<file path="src/rtl/sys_pkg.sv">
// Shared definitions for the systolic multiplier: operand/sum widths,
// default PE row length and the result-drain state encoding.
package sys_pkg;

  localparam int SUM_W  = 10;
  localparam int OP_W   = 4;
  localparam int NUM_PE = 4;

  typedef enum logic [0:0] {
    IDLE = 1'b0,
    SEND = 1'b1
  } drain_state_t;

endpackage

</file>
<file path="src/rtl/mac_result_drain.sv">
// Result drain for a MAC PE row: snapshots all PE sums on a capture pulse,
// clears the row for the next accumulation and streams the captured sums
// out one per beat over valid/ready.
module mac_result_drain #(
  parameter int NUM_PE = sys_pkg::NUM_PE,
  parameter int SUM_W  = sys_pkg::SUM_W,
  parameter int IDX_W  = $clog2(NUM_PE)
) (
  input  logic                    clk,
  input  logic                    res,
  input  logic [NUM_PE*SUM_W-1:0] sum_in,
  input  logic                    cap,
  output logic                    cap_ready,
  output logic                    pe_clr,
  output logic [SUM_W-1:0]        out_data,
  output logic [IDX_W-1:0]        out_idx,
  output logic                    out_last,
  output logic                    out_valid,
  input  logic                    out_ready,
  output logic                    busy,
  output logic                    overrun,
  input  logic                    ovr_clr
);

  localparam logic [IDX_W-1:0] LAST_IDX = IDX_W'(NUM_PE - 1);

  sys_pkg::drain_state_t state;
  logic [IDX_W-1:0]      idx;
  logic [IDX_W-1:0]      idx_nxt;
  logic [SUM_W-1:0]      sbuf [NUM_PE];
  logic                  accept;
  logic                  drop;
  logic                  xfer;

  // A capture slot opens in IDLE or on the edge where the last beat leaves.
  always_comb begin
    cap_ready = (state == sys_pkg::IDLE) ||
                ((state == sys_pkg::SEND) && out_last && out_ready);
    accept    = cap && cap_ready;
    drop      = cap && !cap_ready;
    xfer      = out_valid && out_ready;
    idx_nxt   = idx + 1'b1;
  end

  // Shadow buffer: reloaded only by an accepted capture, held otherwise.
  always_ff @(posedge clk or negedge res) begin
    if (!res) begin
      for (int k = 0; k < NUM_PE; k++) sbuf[k] <= '0;
    end else if (accept) begin
      for (int k = 0; k < NUM_PE; k++) sbuf[k] <= sum_in[k*SUM_W +: SUM_W];
    end
  end

  // Drain FSM and registered beat outputs; data/idx/last only move on a
  // transfer or a capture, so they hold steady under backpressure.
  always_ff @(posedge clk or negedge res) begin
    if (!res) begin
      state     <= sys_pkg::IDLE;
      idx       <= '0;
      out_data  <= '0;
      out_last  <= 1'b0;
      out_valid <= 1'b0;
      busy      <= 1'b0;
    end else if (accept) begin
      // First beat comes straight from sum_in since the buffer loads now.
      state     <= sys_pkg::SEND;
      idx       <= '0;
      out_data  <= sum_in[SUM_W-1:0];
      out_last  <= 1'b0;
      out_valid <= 1'b1;
      busy      <= 1'b1;
    end else if (xfer) begin
      if (out_last) begin
        state     <= sys_pkg::IDLE;
        idx       <= '0;
        out_last  <= 1'b0;
        out_valid <= 1'b0;
        busy      <= 1'b0;
      end else begin
        idx      <= idx_nxt;
        out_data <= sbuf[idx_nxt];
        out_last <= (idx_nxt == LAST_IDX);
      end
    end
  end

  // One-cycle PE row clear following each accepted capture.
  always_ff @(posedge clk or negedge res) begin
    if (!res) pe_clr <= 1'b0;
    else      pe_clr <= accept;
  end

  // Sticky overrun flag; a dropped capture beats a simultaneous clear.
  always_ff @(posedge clk or negedge res) begin
    if (!res)         overrun <= 1'b0;
    else if (drop)    overrun <= 1'b1;
    else if (ovr_clr) overrun <= 1'b0;
  end

  assign out_idx = idx;

endmodule
</file>
<file path="config.mk">
export PLATFORM = asap7
export DESIGN_NAME = mac_result_drain
export DESIGN_NICKNAME = d
export VERILOG_FILES = /design/src/rtl/sys_pkg.sv /design/src/rtl/mac_result_drain.sv
export SDC_FILE = /design/constraint.sdc
export NUM_CORES = 1
export LEC_CHECK = 0
export ABC_AREA = 1
export BUFFER_PORTS_ARGS = -buffer_cell BUFx2_ASAP7_75t_R
export CAP_MARGIN = 20
export CORE_MARGIN = 1.2
export CORE_UTILIZATION = 57
export CORNER = TC
export DETAILED_ROUTE_END_ITERATION = 7
export PLACE_DENSITY_LB_ADDON = 0.05
export RECOVER_POWER = 100
export SLEW_MARGIN = 20
export SYNTH_ARGS = -nofsm -noshare
export SYNTH_HDL_FRONTEND = slang
export SYNTH_SLANG_ARGS = --single-unit
</file>
<file path="constraint.sdc">
# times in ps, capacitances in fF
create_clock -name clk -period 260 [get_ports clk]
set_input_delay 52 -clock clk [delete_from_list [all_inputs] [get_ports clk]]
set_output_delay 52 -clock clk [all_outputs]
set_load 2 [all_outputs]
</file>
==> metrics.md, run 1 <==
| Metric | Value |
|---|---|
| Aggregate global-route resource usage | `7.96%` |
| Mapped Cells | `around 330` |
| DR WL M4 | `57 µm` |
| Leakage power | `36.0 nW` |
| Fraction of the yosys area taken by sequential cells | `45.2%` |
| Hold Fails Final Rpt | `0` |
| Final instance count without filler cells | `528` |
| Top FF cell, synth | `DFFASRHQNx1` |
| Core Area | `around 80 µm²` |
| Worst-skew pair later-pin latency | `62 ps` |
| Most used standard cell by instance count after synthesis | `DFFASRHQNx1` |
| Setup tns final | `-21.0 ps` |
| Routed len/inst | `around 1.6 µm` |
| Worst reg2reg path depth | `5` |
| Post-DRT Antenna Nets | `0` |
| Area leader, netlist | `DFFASRHQNx1` |
| First-pass GRT wire length | `roughly 1400 µm` |
| Post-DP Area | `about 54 µm²` |
| Routed M3 length | `around 410 µm` |
| Util after Layout | `around 70%` |
| Vias | `3146` |
| Yosys top cell area share | `about 45%` |
| Final Hold Slack | `approximately 3.4 ps` |
| Vias in the first global route | `just under 3000` |
| Failing checks | `setup timing` |
| Slowest-stage cell, CP | `DFFASRHQNx1` |
| Chip height | `11.5 µm` |
| CP endpoint kind | `flop` |
| Crit share post-route | `101%` |
| Synth cell types | `25` |
| Ys async rst share | `100%` |
| Multi-input gate area | `20.7 µm²` |
| 1st-iter DRT viols | `20` |
| CTS H-Tree Depth | `2` |
| FMAX | `between 3 and 4 GHz` |
| Rows | `33` |
| Crit Path Class | `flop to flop` |
| CTS Sinks | `56` |
| Seq cells post-synth | `between 50 and 60` |
| Detail Placement HPWL | `about 660 µm` |
| CTS tree | `built` |
| Max Root-Sink Buffers | `2` |
| RD Place Congestion | `0.536` |
| Critical Path Source Type | `flop` |
| Status | `finished, violations left` |
| Initial Util | `58.4%` |
| Register area | `approximately 21 µm²` |
| FF-to-FF Start | `out_last$_DFFE_PN0P_` |
| Nets@finish | `between 500 and 600` |
| Worst setup margin | `-3.53 ps` |
| Gr ovfl total | `0` |
| Largest net degree at the start of global routing | `between 50 and 60` |
| Root Driver | `BUFx2` |
| Worst path arrival time | `307 ps` |
| Ant diodes | `0` |
| IO Count | `63` |
| Final setup violation count | `10` |
| PortBufs | `62` |
| Post-route cell area | `between 50 and 60 µm²` |
| Unrepaired setup endpoints after global routing | `true` |
| RR Endpoint | `sbuf[15]$_DFFE_PN0P_` |
| Crit path largest cell delay | `~87 ps` |
| Worst-margin pin slew | `~150 ps` |
| Final Skew | `7.82 ps` |
| CP Max Fanout | `between 50 and 60` |
| Pins Over Slew Limit | `0` |
| Drt drc | `0` |
| Bufs and invs on worst path | `2` |
| R2R setup slack | `-4 ps` |
| Top Family by Delay on Critical Path | `flip-flops` |
| Max Cap Viol | `0` |
| Worst min path class | `input pin to flop` |
| Yosys warnings | `1` |
| Synth cell count leaders | `56 x DFFASRHQNx1, 44 x INVx1, 42 x NOR2x1` |
| Post-Route WL | `around 860 µm` |
| Die X | `roughly 11 µm` |
| Inserted Clock Buffers | `5` |
| CP Cell Sequence | `INVx5 > NAND2x2 > AOI21x1 > BUFx6f > AO21x2` |
| Area contributors post-synth | `DFFASRHQNx1 45%, AO21x2 8.5%, NOR2x1 7.8%` |
| Share of layout cells above drive strength 1 | `between 30% and 40%` |
| Crit path required time | `304 ps` |
| M2 wire length | `between 300 and 400 µm` |
| Min-Delay Startpoint | `sum_in[39]` |
| Pre-antenna DRT Iters | `2` |
| Die area | `approximately 130 µm²` |
| Final Critical Period | `~260 ps` |
| Worst vdd ir | `around 8.2 mV` |
| Synth Cell Area | `46.9 µm²` |
| Mean Syn Cell Area | `between 0.1 and 0.15 µm²` |
| Slew HR | `between 50% and 60%` |
| Vias per cell | `between 5 and 6` |
| Dpl cells | `500` |
| Highest routed layer | `M5` |
| Cell depth of the worst hold path | `2` |
| Hold EP | `sbuf[9]$_DFFE_PN0P_` |
| Fillers | `around 460` |
| Area grow syn2layout | `20.3%` |
| PwrDens | `25700 nW/µm²` |
| Clk slew on worst S/H paths | `around 54 ps` |
==> cell families after synthesis <==
logic type      synth area share, %
buf+inv                        10.7
other cells                  0.0932
compound gates                 19.9
flops                          45.2
simple gates                   23.7
xor+xnor                      0.342
==> flip-flops by register name, indices dropped and copies added, names as in the netlist <==
signal    cells
out_data     10
state         1
out_last      1
pe_clr        1
out_idx       2
sbuf         40
overrun       1
==> stage by stage <==
step                total power [mW]  worst slack (ps)
floorplan                       1.21              36.4
global placement                1.30              23.7
detailed placement              1.31              19.6
CTS                             1.44             -4.43
global route                    1.51             -9.29
finish                          1.45             -3.53
==> layer usage <==
metal | GRT usage (%) | vias up
M1 | - | 1223
M2 | 19.0 | 1732
M3 | 15.0 | 152
M4 | 2.15 | 39
M5 | 3.03 | 0
M6 | 0 | 0
M7 | 0 | -
==> layout make-up <==
type                       count  share of cell area, %
sequential                    56                   37.6
multi-input combinational    201                   36.7
timing repair buffer          93                   12.7
tie                           56                   4.34
inverter                      48                   3.98
tap                           66                   3.41
clock buffer                   6                   1.01
clock inverter                 2                  0.284
==> where the power goes <==
group          switching, mW  internal (mW)  total [mW]
sequential            0.0999          0.434       0.534
clock                 0.0821         0.0396       0.122
combinational          0.416          0.377       0.793
==> how the worst max path moves through the flow <==
stage	startpoint	slack (ps)	cells after the start	to
5_1_grt	out_last$_DFFE_PN0P_	-9	4	cap_ready
4_1_cts	out_last$_DFFE_PN0P_	-4	4	cap_ready
6_report	out_last$_DFFE_PN0P_	-4	5	sbuf[15]$_DFFE_PN0P_
2_1_floorplan	out_last$_DFFE_PN0P_	36	7	out_data[0]$_DFFE_PN0P_
3_3_place_gp	out_last$_DFFE_PN0P_	24	6	sbuf[5]$_DFFE_PN0P_
3_5_place_dp	out_last$_DFFE_PN0P_	20	6	sbuf[11]$_DFFE_PN0P_
==> timing repair <==
action	in CTS	in global routing
gates resized for setup	2	0
hold buffers	3	8
setup buffers	3	6
setup endpoints to repair	2	4
hold endpoints to repair	3	8
pin swaps	1	0
==> cells in the final DEF (no fill, tap or decap) <==
cell type     n
OAI22x1       1
AO21x1        2
OR2x2         9
AND4x1        1
NOR2x1       42
XOR2x2        1
AND2x2       10
BUFx10        1
NAND2x2       2
OAI21x1      13
BUFx3        16
DFFASRHQNx1  56
NAND3x1      12
INVx4         1
INVx1        44
TIEHIx1      56
AOI22x1       1
BUFx6f        2
INVx5         2
NAND2x1      37
BUFx2        80
INVx2         2
AO21x2       39
NOR2x2        2
INVx3         1
AOI21x1      29
Note: power is estimated with default switching activity, not from simulation.
==> inputs of run 2 (changes only) <==
- BUFFER_PORTS_ARGS: -buffer_cell BUFx2_ASAP7_75t_R -> -buffer_cell BUFx4_ASAP7_75t_R
==> metrics.md, run 2 (synthesis gave the netlist of run 1 again) <==
| Metric | Value |
|---|---|
| 1st-iter DRT viols | `48 (+140%)` |
| Dpl ws | `18.9 ps (-0.653 ps)` |
| Area grow syn2layout | `22.8%` |
| Post-DP Area | `55.9 µm² (+3.0%)` |
| Unrepaired setup endpoints after global routing | `true` |
| Final instance count without filler cells | `516 (-2.3%)` |
| Worst setup margin | `-0.797 ps (+2.73 ps)` |
| Chip height | `11.5 µm (unchanged)` |
| Bufs and invs on worst path | `2 (unchanged)` |
| PortBufs | `62 (unchanged)` |
| Critical Path Source Type | `flop` |
| CP Cell Sequence | `INVx5 > NAND2x2 > NAND2x2 > BUFx6f` |
| Vias per cell | `5.84 (-2.1%)` |
| Dpl cells | `497 (-0.60%)` |
| GR M2 Demand/Resource | `19.0% (about the same)` |
| Leakage power | `39.3 nW (+9.2%)` |
| Register area | `21.2 µm² (unchanged)` |
| Status | `finished, violations left` |
| Hold Fails Final Rpt | `0 (unchanged)` |
| Share of layout cells above drive strength 1 | `34.7% (-1.7 points)` |
| PwrDens | `25700 nW/µm² (about the same)` |
| Internal | `0.881 mW (+3.7%)` |
| Clock Power Share | `8.2% (-0.2 points)` |
| Vias in the first global route | `2983 (+2.5%)` |
| Pwr Total | `1.48 mW (+2.1%)` |
| Die X | `11.5 µm (unchanged)` |
| Detail Placement HPWL | `634 µm (-4.3%)` |
| Pre-antenna DRT Iters | `3 (+1)` |
| Fillers | `458 (-1.3%)` |
| Post-route cell area | `57.6 µm² (+2.1%)` |
| Die area | `132 µm² (unchanged)` |
| Final Critical Period | `261 ps (-2.73 ps)` |
| Comb pwr share | `56.0% (+1.2 points)` |
| CTS H-Tree Depth | `2 (unchanged)` |
| Worst min path class | `input pin to flop` |
| Slew HR | `18.2% (-34 points)` |
| Initial Util | `58.4% (unchanged)` |
| Post-DRT Antenna Nets | `0 (unchanged)` |
| Aggregate global-route resource usage | `8.19% (+0.23 points)` |
| Crit path largest cell delay | `84 ps (-3 ps)` |
| IO Count | `63 (unchanged)` |
| Top reg by flops | `sbuf` |
| Vias | `3011 (-4.3%)` |
| Worst vdd ir | `7.12 mV (-14%)` |
| Nets@finish | `494 (-2.4%)` |
| Inserted Clock Buffers | `5 (unchanged)` |
| Final Skew | `7.77 ps (-0.0448 ps)` |
| Crit Path Class | `flop to output pin` |
| First-pass GRT wire length | `1420 µm (+2.2%)` |
| Crit path required time | `208 ps (-96 ps)` |
| CTS tree | `built` |
| Most frequent CP cell | `NAND2x2` |
| GRT M4 Usage | `2.57% (+0.42 points)` |
| GRT M3 Usage | `15.8% (+0.85 points)` |
| CP endpoint kind | `output pin` |
| Core Area | `80.4 µm² (unchanged)` |
| Max Cap Viol | `0 (unchanged)` |
| Max Root-Sink Buffers | `2 (unchanged)` |
| Final Hold Slack | `8.66 ps (+5.30 ps)` |
| FMAX | `3.83 GHz (+1.0%)` |
| Most frequent cells in the layout | `60 x BUFx4, 56 x DFFASRHQNx1, 56 x TIEHIx1` |
| Final setup violation count | `1 (-9)` |
| Setup tns final | `-0.797 ps (+20.2 ps)` |
| Switching portion of total power | `40.4% (-0.89 points)` |
| Failing checks | `setup timing` |
| Worst-skew pair later-pin latency | `61 ps (about the same)` |
| Worst-margin pin slew | `262 ps (+108 ps)` |
| GRT Max-Usage Layer | `M2` |
| Max reg flops | `40 (unchanged)` |
| CTS Sinks | `56 (unchanged)` |
| Gr ovfl total | `0 (unchanged)` |
| Worst path arrival time | `209 ps (-98 ps)` |
| Clk slew on worst S/H paths | `52 ps (about the same)` |
| Pins Over Slew Limit | `0 (unchanged)` |
| CP Max Fanout | `3 (-95%)` |
| Reg power frac | `35.7% (-1.1 points)` |
| Util after Layout | `71.7% (+1.5 points)` |
| Routed len/inst | `1.65 µm (+1.3%)` |
| Drt drc | `0 (unchanged)` |
| P_sw | `0.598 mW (about the same)` |
| Top Family by Delay on Critical Path | `flip-flops` |
| Root Driver | `BUFx2` |
| Post-Route WL | `850 µm (-1.0%)` |
| Rows | `33 (unchanged)` |
| Most common cell after layout, fill and taps aside | `BUFx4` |
| Ant diodes | `0 (unchanged)` |
| Slowest-stage cell, CP | `DFFASRHQNx1` |
| RD Place Congestion | `0.556 (+3.8%)` |
| Largest net degree at the start of global routing | `61 (+8.9%)` |
| Multi-input gate area | `20.7 µm² (unchanged)` |
| Crit share post-route | `100% (-1.1 points)` |
## run 2: cell types whose count changed in the layout (fill, tap and decap cells not counted), sizes merged
cell / delta
BUF: -12
## run 2: what timing repair did
| item | 4_1_cts | 5_1_grt |
|---|---|---|
| pin swaps | 0 | 2 |
| hold endpoints to repair | 1 | 0 |
| gates resized for setup | 3 | 1 |
| setup buffers | 8 | 2 |
| hold buffers | 1 | 0 |
| setup endpoints to repair | 3 | 2 |
## run 2: per-layer routing
layer,wire [µm],vias up
M1,-,1199
M2,334,1620
M3,411,154
M4,66,38
M5,37,0
M6,0,0
M7,0,-
## run 2: cell type report
class / count / share of cell area (%)
flip-flops and latches: 56 / 36.8
tie cells: 56 / 4.25
clock inverters: 2 / 0.278
well taps: 66 / 3.34
inverters: 48 / 3.92
multi-input cells: 201 / 35.9
repair buffers: 81 / 14.5
clock buffers: 6 / 0.987
## run 2: final timing paths
kind                                           start  slack, ps              endpoint  cells past startpoint
worst max register to register  out_last$_DFFE_PN0P_          8  sbuf[10]$_DFFE_PN0P_                      5
min in group asynchronous                        res         32  sbuf[10]$_DFFE_PN0P_                      1
worst max-delay path            out_last$_DFFE_PN0P_       -0.8             cap_ready                      4
max in group asynchronous                        res        171   sbuf[0]$_DFFE_PN0P_                      1
worst min register to register   overrun$_DFFE_PN0P_         57   overrun$_DFFE_PN0P_                      1
worst min-delay path                      sum_in[34]          9   sbuf[4]$_DFFE_PN0P_                      2
## run 2: power groups by stage
stage / clock network (mW) / logic, mW / registers, mW
after floorplan: 0 / 0.692 / 0.521
after global placement: 0 / 0.783 / 0.542
after detailed placement: 0 / 0.792 / 0.542
after CTS: 0.123 / 0.826 / 0.529
after global routing: 0.129 / 0.870 / 0.537
final: 0.122 / 0.829 / 0.529
## run 2: worst register-to-register path: stages, from the launching register on
cell         delay (ps)
DFFASRHQNx1          84
INVx5                15
NAND2x2              13
AOI21x1              23
BUFx10               45
AO21x2               55
==> inputs of run 3 (changes only) <==
- BUFFER_PORTS_ARGS: -buffer_cell BUFx4_ASAP7_75t_R -> -buffer_cell BUFx2_ASAP7_75t_R
- CELL_PAD_IN_SITES_DETAIL_PLACEMENT: not set -> 1
- CELL_PAD_IN_SITES_GLOBAL_PLACEMENT: not set -> 2
- CORE_UTILIZATION: 57 -> 38
- SLEW_MARGIN: 20 -> not set
==> metrics.md, run 3 (synthesis gave the netlist of run 1 again) <==
| Metric | Value |
|---|---|
| Status | `finished, final reports clean` |
| Vias per cell | `5.79 (-0.75%)` |
| Leakage power | `36.2 nW (-7.8%)` |
| Core Area | `119 µm² (+48%)` |
| Share of layout cells above drive strength 1 | `34.4% (-0.29 points)` |
| Final setup violation count | `0 (-1)` |
| Pre-antenna DRT Iters | `2 (-1)` |
| RR Endpoint | `sbuf[13]$_DFFE_PN0P_` |
| RD Place Congestion | `0.527 (-5.2%)` |
| Post-route cell area | `56.3 µm² (-2.3%)` |
| Worst setup endpoint | `cap_ready` |
| Aggregate global-route resource usage | `6.56% (-1.6 points)` |
| Gr ovfl total | `0 (unchanged)` |
| Pins Over Slew Limit | `0 (unchanged)` |
| Inserted Clock Buffers | `5 (unchanged)` |
| Worst-skew pair later-pin latency | `61 ps (about the same)` |
| GRT Max-Usage Layer | `M2` |
| Worst-margin pin slew | `248 ps (-13.6 ps)` |
| Post-DP Area | `54.6 µm² (-2.3%)` |
| CTS tree | `built` |
| IO Count | `63 (unchanged)` |
| Drt drc | `0 (unchanged)` |
| Nets@finish | `492 (-0.40%)` |
| Hold Fails Final Rpt | `0 (unchanged)` |
| CP Launch Point | `out_last$_DFFE_PN0P_` |
| Crit share post-route | `99.2% (-1.1 points)` |
| Vias | `3058 (+1.6%)` |
| Unrepaired setup endpoints after global routing | `true` |
| Die X | `13.5 µm (+18%)` |
| Post-DRT Antenna Nets | `0 (unchanged)` |
| Multi-input gate area | `20.7 µm² (unchanged)` |
| CP Max Fanout | `3 (unchanged)` |
| Ant diodes | `0 (unchanged)` |
| Worst vdd ir | `9.87 mV (+39%)` |
| Worst setup margin | `1.99 ps (+2.79 ps)` |
| Dpl ws | `7.17 ps (-11.8 ps)` |
| GRT M4 Usage | `2.08% (-0.50 points)` |
| Chip height | `13.5 µm (+18%)` |
| PwrDens | `26300 nW/µm² (+2.3%)` |
| Worst path arrival time | `206 ps (-3 ps)` |
| R2R setup slack | `15 ps (+7 ps)` |
| Slew HR | `22.4% (+4.3 points)` |
| 1st-iter DRT viols | `77 (+60%)` |
| Post-Route WL | `940 µm (+11%)` |
| Vias in the first global route | `3126 (+4.8%)` |
| FMAX | `3.88 GHz (+1.1%)` |
| Max reg flops | `40 (unchanged)` |
| Top reg by flops | `sbuf` |
| Largest net degree at the start of global routing | `57 (-6.6%)` |
| CTS Sinks | `56 (unchanged)` |
| Most common cell after layout, fill and taps aside | `BUFx2` |
| Dpl cells | `513 (+3.2%)` |
| Max Cap Viol | `0 (unchanged)` |
| Clk slew on worst S/H paths | `32 ps (-21 ps)` |
| Critical Path Source Type | `flop` |
| Routed len/inst | `1.78 µm (+8.1%)` |
| Initial Util | `39.4% (-19 points)` |
| GRT M3 Usage | `12.5% (-3.3 points)` |
| PortBufs | `62 (unchanged)` |
| CTS H-Tree Depth | `2 (unchanged)` |
| Worst min path class | `input pin to flop` |
| Final Skew | `4.62 ps (-3.15 ps)` |
| Worst reg2reg path depth | `5 (unchanged)` |
| Crit Path Class | `flop to output pin` |
| Detail Placement HPWL | `713 µm (+12%)` |
| GR M2 Demand/Resource | `15.1% (-3.9 points)` |
| FF-to-FF Start | `out_last$_DFFE_PN0P_` |
| Crit path required time | `208 ps (about the same)` |
| Fillers | `834 (+82%)` |
| Most frequent cells in the layout | `63 x BUFx2, 56 x DFFASRHQNx1, 56 x TIEHIx1` |
| Setup tns final | `0 ps (+0.797 ps)` |
| Die area | `183 µm² (+39%)` |
| Root Driver | `BUFx4` |
| Pwr Total | `1.48 mW (about the same)` |
| Area grow syn2layout | `20.0%` |
| Max Root-Sink Buffers | `2 (unchanged)` |
| Util after Layout | `47.3% (-24 points)` |
| Final Hold Slack | `6.62 ps (-2.03 ps)` |
| Final instance count without filler cells | `528 (+2.3%)` |
| Register area | `21.2 µm² (unchanged)` |
| Final Critical Period | `258 ps (-2.79 ps)` |
| CP endpoint kind | `output pin` |
| First-pass GRT wire length | `1540 µm (+8.3%)` |
| Rows | `40 (+21%)` |
## run 3: cell types whose count changed in the layout (fill, tap and decap cells not counted)
cell / previous run / this run
BUFx10: 2 / 3
BUFx2: 7 / 63
BUFx3: 13 / 12
BUFx4: 60 / 5
BUFx6f: 5 / 3
BUFx8: 0 / 1
INVx2: 1 / 2
INVx3: 2 / 0
INVx4: 1 / 0
## run 3: worst min path at each step
| stage | start | slack, ps | cells after the start | to |
|---|---|---|---|---|
| floorplan | res | 31 | 0 | out_data[0]$_DFFE_PN0P_ |
| global placement | overrun$_DFFE_PN0P_ | 58 | 1 | overrun$_DFFE_PN0P_ |
| detailed placement | overrun$_DFFE_PN0P_ | 58 | 1 | overrun$_DFFE_PN0P_ |
| CTS | sum_in[34] | 5 | 2 | sbuf[4]$_DFFE_PN0P_ |
| global route | sum_in[34] | 5 | 2 | sbuf[4]$_DFFE_PN0P_ |
| finish | sum_in[34] | 7 | 2 | sbuf[4]$_DFFE_PN0P_ |
## run 3: layer usage
metal	wire length (µm)	share of wire (%)	vias to the layer above
M5	52	5.5	4
M6	0	0	0
M1	-	-	1195
M4	52	5.5	53
M2	401	43	1701
M7	0	0	-
M3	434	46	105
## run 3: area by class of cell
cell class	count	area share (%)
Clock buffer	8	1.94
Tap cell	80	4.14
Multi-Input combinational cell	201	36.7
Sequential cell	56	37.7
Tie cell	56	4.35
Timing Repair Buffer	79	11.2
Inverter	48	3.99
## run 3: timing repair
item                                    4_1_cts  5_1_grt
setup buffers                                 2        4
pin swaps                                     0        1
endpoints found under the setup margin        2       11
resized for setup                             2        2
endpoints found under the hold margin         1        0
hold buffers                                  1        0
## run 3: power breakdown
part	switching [mW]	total [mW]	internal, mW	leakage, nW
clock network	0.0794	0.159	0.0801	1.45
logic	0.419	0.786	0.367	25.0
registers	0.0977	0.533	0.436	9.78
total	0.596	1.48	0.883	36.2
## run 3: worst max-delay path: stages, from the launching register on
cell	delay, ps
DFFASRHQNx1	80
INVx5	15
NAND2x2	13
NAND2x2	16
BUFx3	22
